<file path="config.mk">
export PLATFORM = ihp-sg13g2
export DESIGN_NAME = b2_sequential_comparator
export DESIGN_NICKNAME = d
export VERILOG_FILES = /design/src/rtl/b2_sequential_comparator.sv
export SDC_FILE = /design/constraint.sdc
export NUM_CORES = 1
export LEC_CHECK = 0
export BUFFER_PORTS_ARGS = -buffer_cell sg13g2_buf_1
export CORE_MARGIN = 17
export CORE_UTILIZATION = 62
export CTS_BUF_LIST = sg13g2_buf_2 sg13g2_buf_4 sg13g2_buf_8
export DETAILED_ROUTE_END_ITERATION = 12
export PLACE_DENSITY_LB_ADDON = 0.08
export SYNTH_ARGS = -nofsm -noshare
export SYNTH_HDL_FRONTEND = slang
export SYNTH_SLANG_ARGS = --single-unit
</file>
<file path="constraint.sdc">
create_clock -name clock -period 1.8 [get_ports clock]
set_input_delay 0.27 -clock clock [delete_from_list [all_inputs] [get_ports clock]]
set_output_delay 0.27 -clock clock [all_outputs]
set_load 0.01 [all_outputs]
</file>
<file path="src/rtl/b2_sequential_comparator.sv">
// rtl/b2_sequential_comparator.sv - multi-cycle chunked comparator with soc/eoc handshake
// Subtracts K bits per clock, LSB chunk first, and emits the one-hot eq/gr/lr flag triple.
module b2_sequential_comparator #(
  parameter int N = 8,
  parameter int K = 1
) (
  input  logic         clock,
  input  logic         reset_,
  input  logic         soc,
  input  logic         mode,
  input  logic [N-1:0] x,
  input  logic [N-1:0] y,
  output logic         eoc,
  output logic         flag_eq,
  output logic         flag_gr,
  output logic         flag_lr
);

  localparam int STEPS = N / K;
  localparam int CW    = $clog2(STEPS + 1);

  localparam logic [1:0] S_IDLE = 2'd0;
  localparam logic [1:0] S_CALC = 2'd1;
  localparam logic [1:0] S_WAIT = 2'd2;

  logic [1:0]    state;
  logic [N-1:0]  x_sh;
  logic [N-1:0]  y_sh;
  logic          mode_r;
  logic          sign_x;
  logic          sign_y;
  logic          borrow;
  logic          nz;
  logic [CW-1:0] cnt;

  logic [K:0]    diff;
  logic          borrow_out;
  logic          nz_next;
  logic          last_step;
  logic          res_lr;
  logic          res_eq;

  // One chunk of the ripple subtract; bit K of the zero-extended difference is the borrow-out.
  always_comb begin
    diff       = {1'b0, x_sh[K-1:0]} - {1'b0, y_sh[K-1:0]} - {{K{1'b0}}, borrow};
    borrow_out = diff[K];
    nz_next    = nz | (diff[K-1:0] != '0);
    last_step  = (cnt == CW'(STEPS - 1));
    if (mode_r) begin
      res_lr = sign_x ^ sign_y ^ borrow_out;
      res_eq = ~nz_next;
    end else begin
      res_lr = borrow_out;
      res_eq = ~nz_next & ~borrow_out;
    end
  end

  assign eoc = (state != S_CALC);

  always_ff @(posedge clock or negedge reset_) begin
    if (!reset_) begin
      state   <= S_IDLE;
      x_sh    <= '0;
      y_sh    <= '0;
      mode_r  <= 1'b0;
      sign_x  <= 1'b0;
      sign_y  <= 1'b0;
      borrow  <= 1'b0;
      nz      <= 1'b0;
      cnt     <= '0;
      flag_eq <= 1'b0;
      flag_gr <= 1'b0;
      flag_lr <= 1'b0;
    end else begin
      case (state)
        S_IDLE: begin
          if (soc) begin
            x_sh    <= x;
            y_sh    <= y;
            mode_r  <= mode;
            sign_x  <= x[N-1];
            sign_y  <= y[N-1];
            borrow  <= 1'b0;
            nz      <= 1'b0;
            cnt     <= '0;
            flag_eq <= 1'b0;
            flag_gr <= 1'b0;
            flag_lr <= 1'b0;
            state   <= S_CALC;
          end
        end
        S_CALC: begin
          borrow <= borrow_out;
          nz     <= nz_next;
          x_sh   <= x_sh >> K;
          y_sh   <= y_sh >> K;
          cnt    <= cnt + CW'(1);
          if (last_step) begin
            flag_lr <= res_lr;
            flag_eq <= res_eq;
            flag_gr <= ~res_lr & ~res_eq;
            state   <= S_WAIT;
          end
        end
        S_WAIT: begin
          // soc must drop before another comparison can be accepted.
          if (!soc) state <= S_IDLE;
        end
        default: state <= S_IDLE;
      endcase
    end
  end

endmodule
</file>
Word-level counts from Yosys, hierarchy flattened
Index checks and enable logic that the tools add are counted.

storage, ports and cells
  register bits after elaboration = 30
  output and inout port bits = 4
  logic and storage cells = 58

cells by class
  $add $sub $neg = 3
  equal/unequal tests = 7
  muxes and demuxes = 21
  bitwise operators = 9
  reductions and logical operators = 6

operators with widths
  operator             count
  $pmux 8 s2           2
  $mux 8               2
  $pmux 1 s2           5
  $pmux 4 s2           1
  $mux 1               6
  $mux 2               3
  $ne 2x2->1 const B   3
  $pmux 2 s3           1
  $reduce_and 3->1     2
  $add 4x1->4 const B  1
  $eq 4x3->1 const B   1
  $mux 4               1
  $not 1->1            4
  $reduce_and 2->1     2
  $and 1x1->1          2
  $eq 2x1->1 const B   1
  $eq 2x2->1 const B   1
  $logic_not 2->1      1
  $ne 2x1->1 const B   1
  $reduce_bool 2->1    1
  $sub 1x1->2          1
  $sub 2x1->2          1
  $xor 1x1->1          2
  $or 1x1->1           1

Longest topological paths before layout
Gate-level depths: netlist of run 1.

  word-level depth = 10
  depth in mapped cells = 5

Worst setup path before layout of run 1
No wires, ideal clock.

  path kind = reg2reg
  start point = reg cnt[1]
  end point = reg flag_lr
  setup time = 0.119 ns
  arrival = 0.737 ns
  path slack = 0.944 ns
  stages on the path, launching flop included = 5
  path buffers = 0
  cells stage by stage = dfrbpq_1 nand3_1 or3_1 and3_1 a21o_1

on the way
  word-level cells in the longest chain between the ends = 3

ends and longest elaborated chain
  item                               RTL line  RTL
  start: declaration                 34        logic [CW-1:0] cnt;
  start signal: assignment           97        cnt <= cnt + CW'(1);
  $eq 4x3->1                         48        last_step = (cnt == CW'(STEPS - 1));
  $ne 2x2->1 (no source line)        -
  $reduce_and 3->1 (no source line)  -
  end signal: assignment             99        flag_lr <= res_lr;
  end: declaration                   16        output logic flag_lr

Every way passes these cells.
A chain may end at the register's enable or synchronous reset.

Worst setup path after layout of run 1
  start point = reg state[0]
  end point = out eoc

on the way
  word-level cells in the longest chain between the ends = 1

ends and longest elaborated chain
  item                      RTL line  RTL
  start: declaration        26        logic [1:0] state;
  start signal: assignment  62        state <= S_IDLE;
  start signal: assignment  89        state <= S_CALC;
  start signal: assignment  102       state <= S_WAIT;
  $ne 2x1->1                58        assign eoc = (state != S_CALC);
  end: declaration          13        output logic eoc,

Every way passes these cells.

==> run metrics, run 1 <==
worst hold path depth=3; nets=180; Final Non-Filler Cells=160; CP Cell Sequence=nand2b_2 -> buf_1 -> buf_1; MaxCap Viol Count=0; final setup vio count=0; r2r worst-path depth=5; Mapped Area=2630 sq um; max-fanout violation count=0; first-pass GRT wire length=6.26 mm; initial antenna violation count=0; RR Endpoint=flag_eq$_DFFE_PN0P_; GRT Residual Overflow=0; crit path DAT=0.93 ns; pwr dens=833 nW/um^2; post-synth cell types=25; area of the multi-input gates=1080 sq um; core area=3920 sq um; via count=956; Root Driver=buf_2; n_diodes=0; post_cts resized=0; startpoint types=register; tap cells=0; maximum vdd ir drop=3.85 mV; gpl congestion=0.472; io pins=24; CP Buf/Inv Count=2; skew final=0.00578 ns; gr usage total=0.0609; drt first pass iters=3; cell taking the most area after synthesis=dfrbpq_1; top cell type's share of synthesized area=0.558; internal reg-to-reg setup slack=0.67 ns; Layout Area Growth over Synthesis=10.7%; FF/Latch Area=1470 sq um; die width=99.2 um; CP Class=register to primary output; fmax=834 MHz; Slowest cell on crit path=dfrbpq_1; setup bufs post-CTS=0; Initial Util=0.672; CTS max path bufs=2; CTS tree=built; Die Y=99.2 um; Clock Sinks=30; largest net degree at the start of global routing=9; Die ar.=9840 sq um; Setup TNS=0 ns; Syn Nets=141; peak fanout along the critical path=8; Clock Latency Late Sink=0.23 ns; endpoints failing hold=0; vias in the first global route=1059; Mapped Avg Cell Area=21.8 sq um; Slew @ Worst Pin=0.258 ns; ys flop type=dfrbpq_1; DRT antenna net count=0; Slew Limit Fails=0; Min Clock Period, post-route=1.20 ns; Seq/Total Area, Yosys=0.558; CP endpoint kind=primary output; FF-to-FF Start=state[0]$_DFFE_PN0P_; DP Cell Count=149; hold_buf cts=0; drt total wl=3.83 mm; Worst EP required=1.53 ns; Via density=5.98; Hold Path End=x_sh[7]$_DFFE_PN0P_; CP peak stage delay=0.25 ns; number of synthesized register bits=30; RSZ-0062 raised after global routing=no; post-route clock period utilization=0.666; HPWL after detailed placement=3.03 mm; DRC=0; CP top delay family=buffers and inverters; routed wire length per instance=24.0 um; Pleak=0.0807 uW; share of cells above drive strength 1=0.0875; Worst Hold Class=input port to register; CTS H-tree depth=3; buffers added on ports=23; Post-Synthesis Cells=121; status=finished clean; Row Count=16; synth top area cells=dfrbpq_1 56%, mux2_1 23%, o21ai_1 2.8%; Crit path top cell by count=buf_1; fillers=162; Rel. slew slack=0.897; total CTS buffers=9; Worst Hold Launch=x[7]; Ys Warns=1; Initial DRC Count=48; clk slew on worst S/H paths=0.05 ns
[where the power goes]
group	total [uW]	internal [uW]	switching, uW
logic	745	449	296
registers	1440	1300	134
clock network	247	101	146
total	2430	1850	576
[synthesized netlist by cell type (2+ instances only)]
cell       n
inv_1      5
a22oi_1    4
xnor2_1    2
buf_2      2
nor2_1     5
buf_4      2
mux2_1    33
dfrbpq_1  30
a21oi_1    2
nand2_1    7
and3_1     2
xor2_1     2
a21o_1     2
nand2b_1   5
o21ai_1    8
[worst register-to-register path: stages (launching register included)]
cell and delay, ns:
dfrbpq_1 0.25, nand2b_2 0.17, buf_1 0.17, or3_1 0.23
and3_1 0.11, a21o_1 0.10
[cell families (layout without fill, tap and decap cells)]
| family | after synthesis | in the layout | share of synthesized area |
|---|---|---|---|
| flip-flops | 30 | 30 | 0.558 |
| multiplexers | 33 | 33 | 0.227 |
| AO/OA/AOI/OAI | 17 | 17 | 0.0661 |
| buffers and inverters | 10 | 49 | 0.0310 |
| AND/OR/NAND/NOR | 27 | 27 | 0.0957 |
| XOR/XNOR | 4 | 4 | 0.0220 |
[layout by cell type (no fill, tap or decap)]
cell type,count
mux2_1,33
buf_1,31
dfrbpq_1,30
buf_2,11
o21ai_1,8
inv_1,7
nand2_1,7
nor2_1,5
nand2b_1,5
a22oi_1,4
xnor2_1,2
and3_1,2
a21o_1,2
a21oi_1,2
xor2_1,2
nand2b_2,1
nand3b_1,1
nand3_1,1
or3_1,1
nor2_2,1
or2_1,1
nor2b_1,1
nor3_2,1
a221oi_1,1
[routing by layer]
layer	routed length [um]	vias up	track usage
Metal1	-	525	-
Metal2	2090	423	0.150
Metal3	1710	8	0.0993
Metal4	33	0	0
Metal5	0	-	0
[cell type report]
class	count	area share
clock buffer	9	0.0280
timing repair buffer	33	0.0834
multi-input combinational	81	0.372
inverter	5	0.00933
clock inverter	2	0.00373
sequential	30	0.504
[stage by stage]
| stage | hold slack, ns | power [uW] | utilization | worst slack (ns) | area, sq um |
|---|---|---|---|---|---|
| after floorplan | 0.284 | 2040 | - | 0.944 | 2630 |
| after global placement | 0.301 | 2170 | 0.720 | 0.683 | 2820 |
| after detailed placement | 0.306 | 2200 | 0.720 | 0.670 | 2820 |
| after CTS | 0.225 | 2440 | 0.744 | 0.586 | 2920 |
| after global routing | 0.208 | 2570 | 0.744 | 0.513 | 2920 |
| final | 0.228 | 2430 | 0.744 | 0.601 | 2920 |
[sequential cells by signal, indices dropped and copies added, names as in the netlist]
name     count
x_sh         8
nz           1
flag_gr      1
cnt          4
mode_r       1
flag_lr      1
y_sh         8
sign_x       1
flag_eq      1
borrow       1
sign_y       1
state        2
[worst max-delay path by stage]
stage                                     from                   to  cells past startpoint
final                     state[0]$_DFFE_PN0P_                  eoc                      3
after global routing      state[0]$_DFFE_PN0P_                  eoc                      3
after CTS                 state[0]$_DFFE_PN0P_                  eoc                      3
after detailed placement                   soc  x_sh[4]$_DFFE_PN0P_                      4
after global placement                     soc  x_sh[6]$_DFFE_PN0P_                      4
after floorplan             cnt[1]$_DFFE_PN0P_  flag_lr$_DFFE_PN0P_                      4
Power figures use the tool's default switching activity.
==> inputs of run 2 (changes only) <==
Settings changed: ABC_AREA from default to 1, CORE_UTILIZATION 62 to 52.
Clock period 1.8 ns to 1 ns, I/O delays scaled along.
==> run metrics, run 2 <==
status=finished clean (unchanged); ys flop type=dfrbpq_1 (unchanged); dpl cell area=2900 sq um (was 2820 sq um); max-fanout violation count=0 (unchanged); buffers added on ports=23 (unchanged); Design Power=4910 uW (was 2430 uW); drt total wl=4.42 mm (was 3.83 mm); Final Cell Area=3100 sq um (was 2920 sq um); routed wire length per instance=21.1 um (was 24.0 um); Initial DRC Count=57 (was 48); Slowest cell on crit path=dfrbpq_2 (was dfrbpq_1); DP Cell Count=194 (was 149); n_diodes=0 (unchanged); HPWL after detailed placement=3.47 mm (was 3.03 mm); Setup TNS=0 ns (unchanged); CTS tree=built (unchanged); most common cell in the netlist=o21ai_1 (was mux2_1); Row Count=18 (was 16); MaxCap Viol Count=0 (unchanged); Pleak=0.121 uW (was 0.0807 uW); Slew Limit Fails=0 (unchanged); CP top delay family=buffers and inverters (unchanged); final setup vio count=0 (unchanged); maximum vdd ir drop=12.3 mV (was 3.85 mV); Crit path top cell by count=buf_1 (unchanged); commonest non-fill, non-tap cells in the layout=39 x o21ai_1, 32 x buf_1, 29 x dfrbpq_1, 28 x inv_1, 19 x nand2_1 (was 33 x mux2_1, 31 x buf_1, 30 x dfrbpq_1, 11 x buf_2, 8 x o21ai_1); Post-Synthesis Cells=160 (was 121); internal power contribution=3440 uW (was 1850 uW); combinational power share=0.354 (was 0.307); Die ar.=11100 sq um (was 9840 sq um); top cell type's share of synthesized area=0.558 (about the same); total CTS buffers=9 (unchanged); clk slew on worst S/H paths=0.04 ns (was 0.05 ns); gr usage total=0.0605 (was 0.0609); synth cell count leaders=39 x o21ai_1, 30 x dfrbpq_1, 26 x inv_1, 20 x nand2_1, 10 x a21oi_2 (was 33 x mux2_1, 30 x dfrbpq_1, 8 x o21ai_1, 7 x nand2_1); Root Driver=buf_4 (was buf_2); fmax=1060 MHz; Final Non-Filler Cells=209 (was 160); biggest regs=x_sh (8), y_sh (8), cnt (4) (unchanged); Die Y=105 um (was 99.2 um); drt first pass iters=4 (was 3); Slew @ Worst Pin=0.213 ns (was 0.258 ns); Worst EP required=0.85 ns (was 1.53 ns); CTS max path bufs=2 (unchanged); most common cell after layout, fill and taps aside=o21ai_1 (was mux2_1); via count=1167 (was 956); Ys Warns=1 (unchanged); hold_buf cts=0 (unchanged); crit path DAT=0.79 ns (was 0.93 ns); switching portion of total power=0.300 (was 0.237); DRT antenna net count=0 (unchanged); GRT Residual Overflow=0 (unchanged); io pins=24 (unchanged); post-synth cell types=21 (was 25); tap cells=0 (unchanged); DRC=0 (unchanged); CP Buf/Inv Count=4 (was 2); Syn Nets=180 (was 141); die width=105 um (was 99.2 um); RSZ-0062 raised after global routing=no (unchanged); Clock Latency Late Sink=0.21 ns (was 0.23 ns); CP Cell Sequence=inv_2 -> nor2_2 -> inv_4 -> buf_1 -> buf_1 (was nand2b_2 -> buf_1 -> buf_1); core area=4800 sq um (was 3920 sq um); P_sw=1470 uW (was 576 uW); skew final=0.00516 ns (was 0.00578 ns); startpoint types=register (unchanged); pwr dens=1580 nW/um^2 (was 833 nW/um^2); vias in the first global route=1185 (was 1059); number of synthesized register bits=30 (unchanged); post-route clock period utilization=0.941; initial antenna violation count=0 (unchanged); largest net degree at the start of global routing=9 (unchanged); CP Class=register to primary output (unchanged); CTS H-tree depth=3 (unchanged); cell taking the most area after synthesis=dfrbpq_1 (unchanged); endpoints failing hold=0 (unchanged); CP peak stage delay=0.20 ns (was 0.25 ns); Clock power frac=0.125 (was 0.102); gpl congestion=0.483 (was 0.472); Mapped Area=2630 sq um (about the same); synth top area cells=dfrbpq_1 56%, o21ai_1 13%, a21oi_2 5.5% (was dfrbpq_1 56%, mux2_1 23%, o21ai_1 2.8%); Via density=5.58 (was 5.98); Layout Area Growth over Synthesis=17.9% (was 10.7%); Initial Util=0.548 (was 0.672); CP endpoint kind=primary output (unchanged); peak fanout along the critical path=5 (was 8); first-pass GRT wire length=7.12 mm (was 6.26 mm); Min Clock Period, post-route=0.941 ns; Mapped Avg Cell Area=16.5 sq um (was 21.8 sq um); nets=229 (was 180); Rel. slew slack=0.915 (was 0.897); share of cells above drive strength 1=0.196 (was 0.0875); Seq/Total Area, Yosys=0.558 (about the same); Clock Sinks=30 (unchanged); Worst Hold Class=input port to register (unchanged); Flop pwr share=0.521 (was 0.592)
==> run 2: cell count changes after synthesis, sizes merged, moves of 3 or more <==
cell / before / now
mux2: 33 / 0
nand3: 1 / 4
a21oi: 2 / 18
inv: 5 / 29
o21ai: 8 / 39
nand2b: 6 / 1
nand2: 7 / 21
a22oi: 4 / 1
==> run 2: cell type report <==
type                    instances  area [sq um]
clock inverters                 2          10.9
fillers                       251          1700
multi-input cells              96           916
repair buffers                 43           397
inverters                      29           178
flip-flops and latches         30          1470
clock buffers                   9           131
==> run 2: through the flow <==
step           setup WS [ns]  hold slack (ns)   util
2_1_floorplan          0.132            0.247      -
4_1_cts               0.0279           0.0896  0.635
6_report              0.0591           0.0960  0.647
3_5_place_dp          0.0481            0.277  0.605
3_3_place_gp          0.0894            0.274  0.605
5_1_grt            0.0000311           0.0983  0.647
==> run 2: cells by family (layout without fill, tap and decap cells) <==
| family | count (synthesis) | in the layout | share of synthesized area |
|---|---|---|---|
| compound gates | 58 | 58 | 0.221 |
| simple gates | 36 | 36 | 0.112 |
| buf+inv | 34 | 83 | 0.0972 |
| flops | 30 | 30 | 0.558 |
| xor+xnor | 2 | 2 | 0.0110 |
==> run 2: timing repair <==
item	4_1_cts	5_1_grt
setup buffers	0	4
gates resized for setup	0	7
endpoints found under the setup margin	0	14
==> run 2: final timing paths <==
kind	from	end	slack, ns	cells past startpoint
worst min register to register	flag_eq$_DFFE_PN0P_	flag_eq$_DFFE_PN0P_	0.29	2
min in group asynchronous	reset_	flag_gr$_DFFE_PN0P_	0.26	1
worst max register to register	state[0]$_DFFE_PN0P_	y_sh[3]$_DFFE_PN0P_	0.06	9
worst min-delay path	mode	mode_r$_DFFE_PN0P_	0.1	3
worst max-delay path	state[0]$_DFFE_PN0P_	eoc	0.06	5
max in group asynchronous	reset_	sign_x$_DFFE_PN0P_	0.46	2
==> run 2: power by group through the flow <==
stage | Sequential [uW] | Combinational, uW | Clock (uW)
floorplan | 2550 | 1210 | 0
global placement | 2560 | 1570 | 0
detailed placement | 2580 | 1640 | 0
CTS | 2560 | 1650 | 627
global route | 2600 | 1960 | 671
finish | 2560 | 1740 | 612
==> run 2: worst min-delay path, delay by kind of cell <==
| kind | cells | cell delay (ns) |
|---|---|---|
| buffers and inverters | 1 | 0.05 |
| and+or+nand+nor | 1 | 0.04 |
| AOI/OAI and AO/OA | 1 | 0.04 |
==> run 2: metal layers <==
layer / global-route usage / vias to the layer above / wire length (um)
Metal3: 0.0928 / 12 / 1860
Metal2: 0.158 / 506 / 2500
Metal5: 0 / - / 0
Metal4: 0 / 0 / 60
Metal1: - / 649 / -
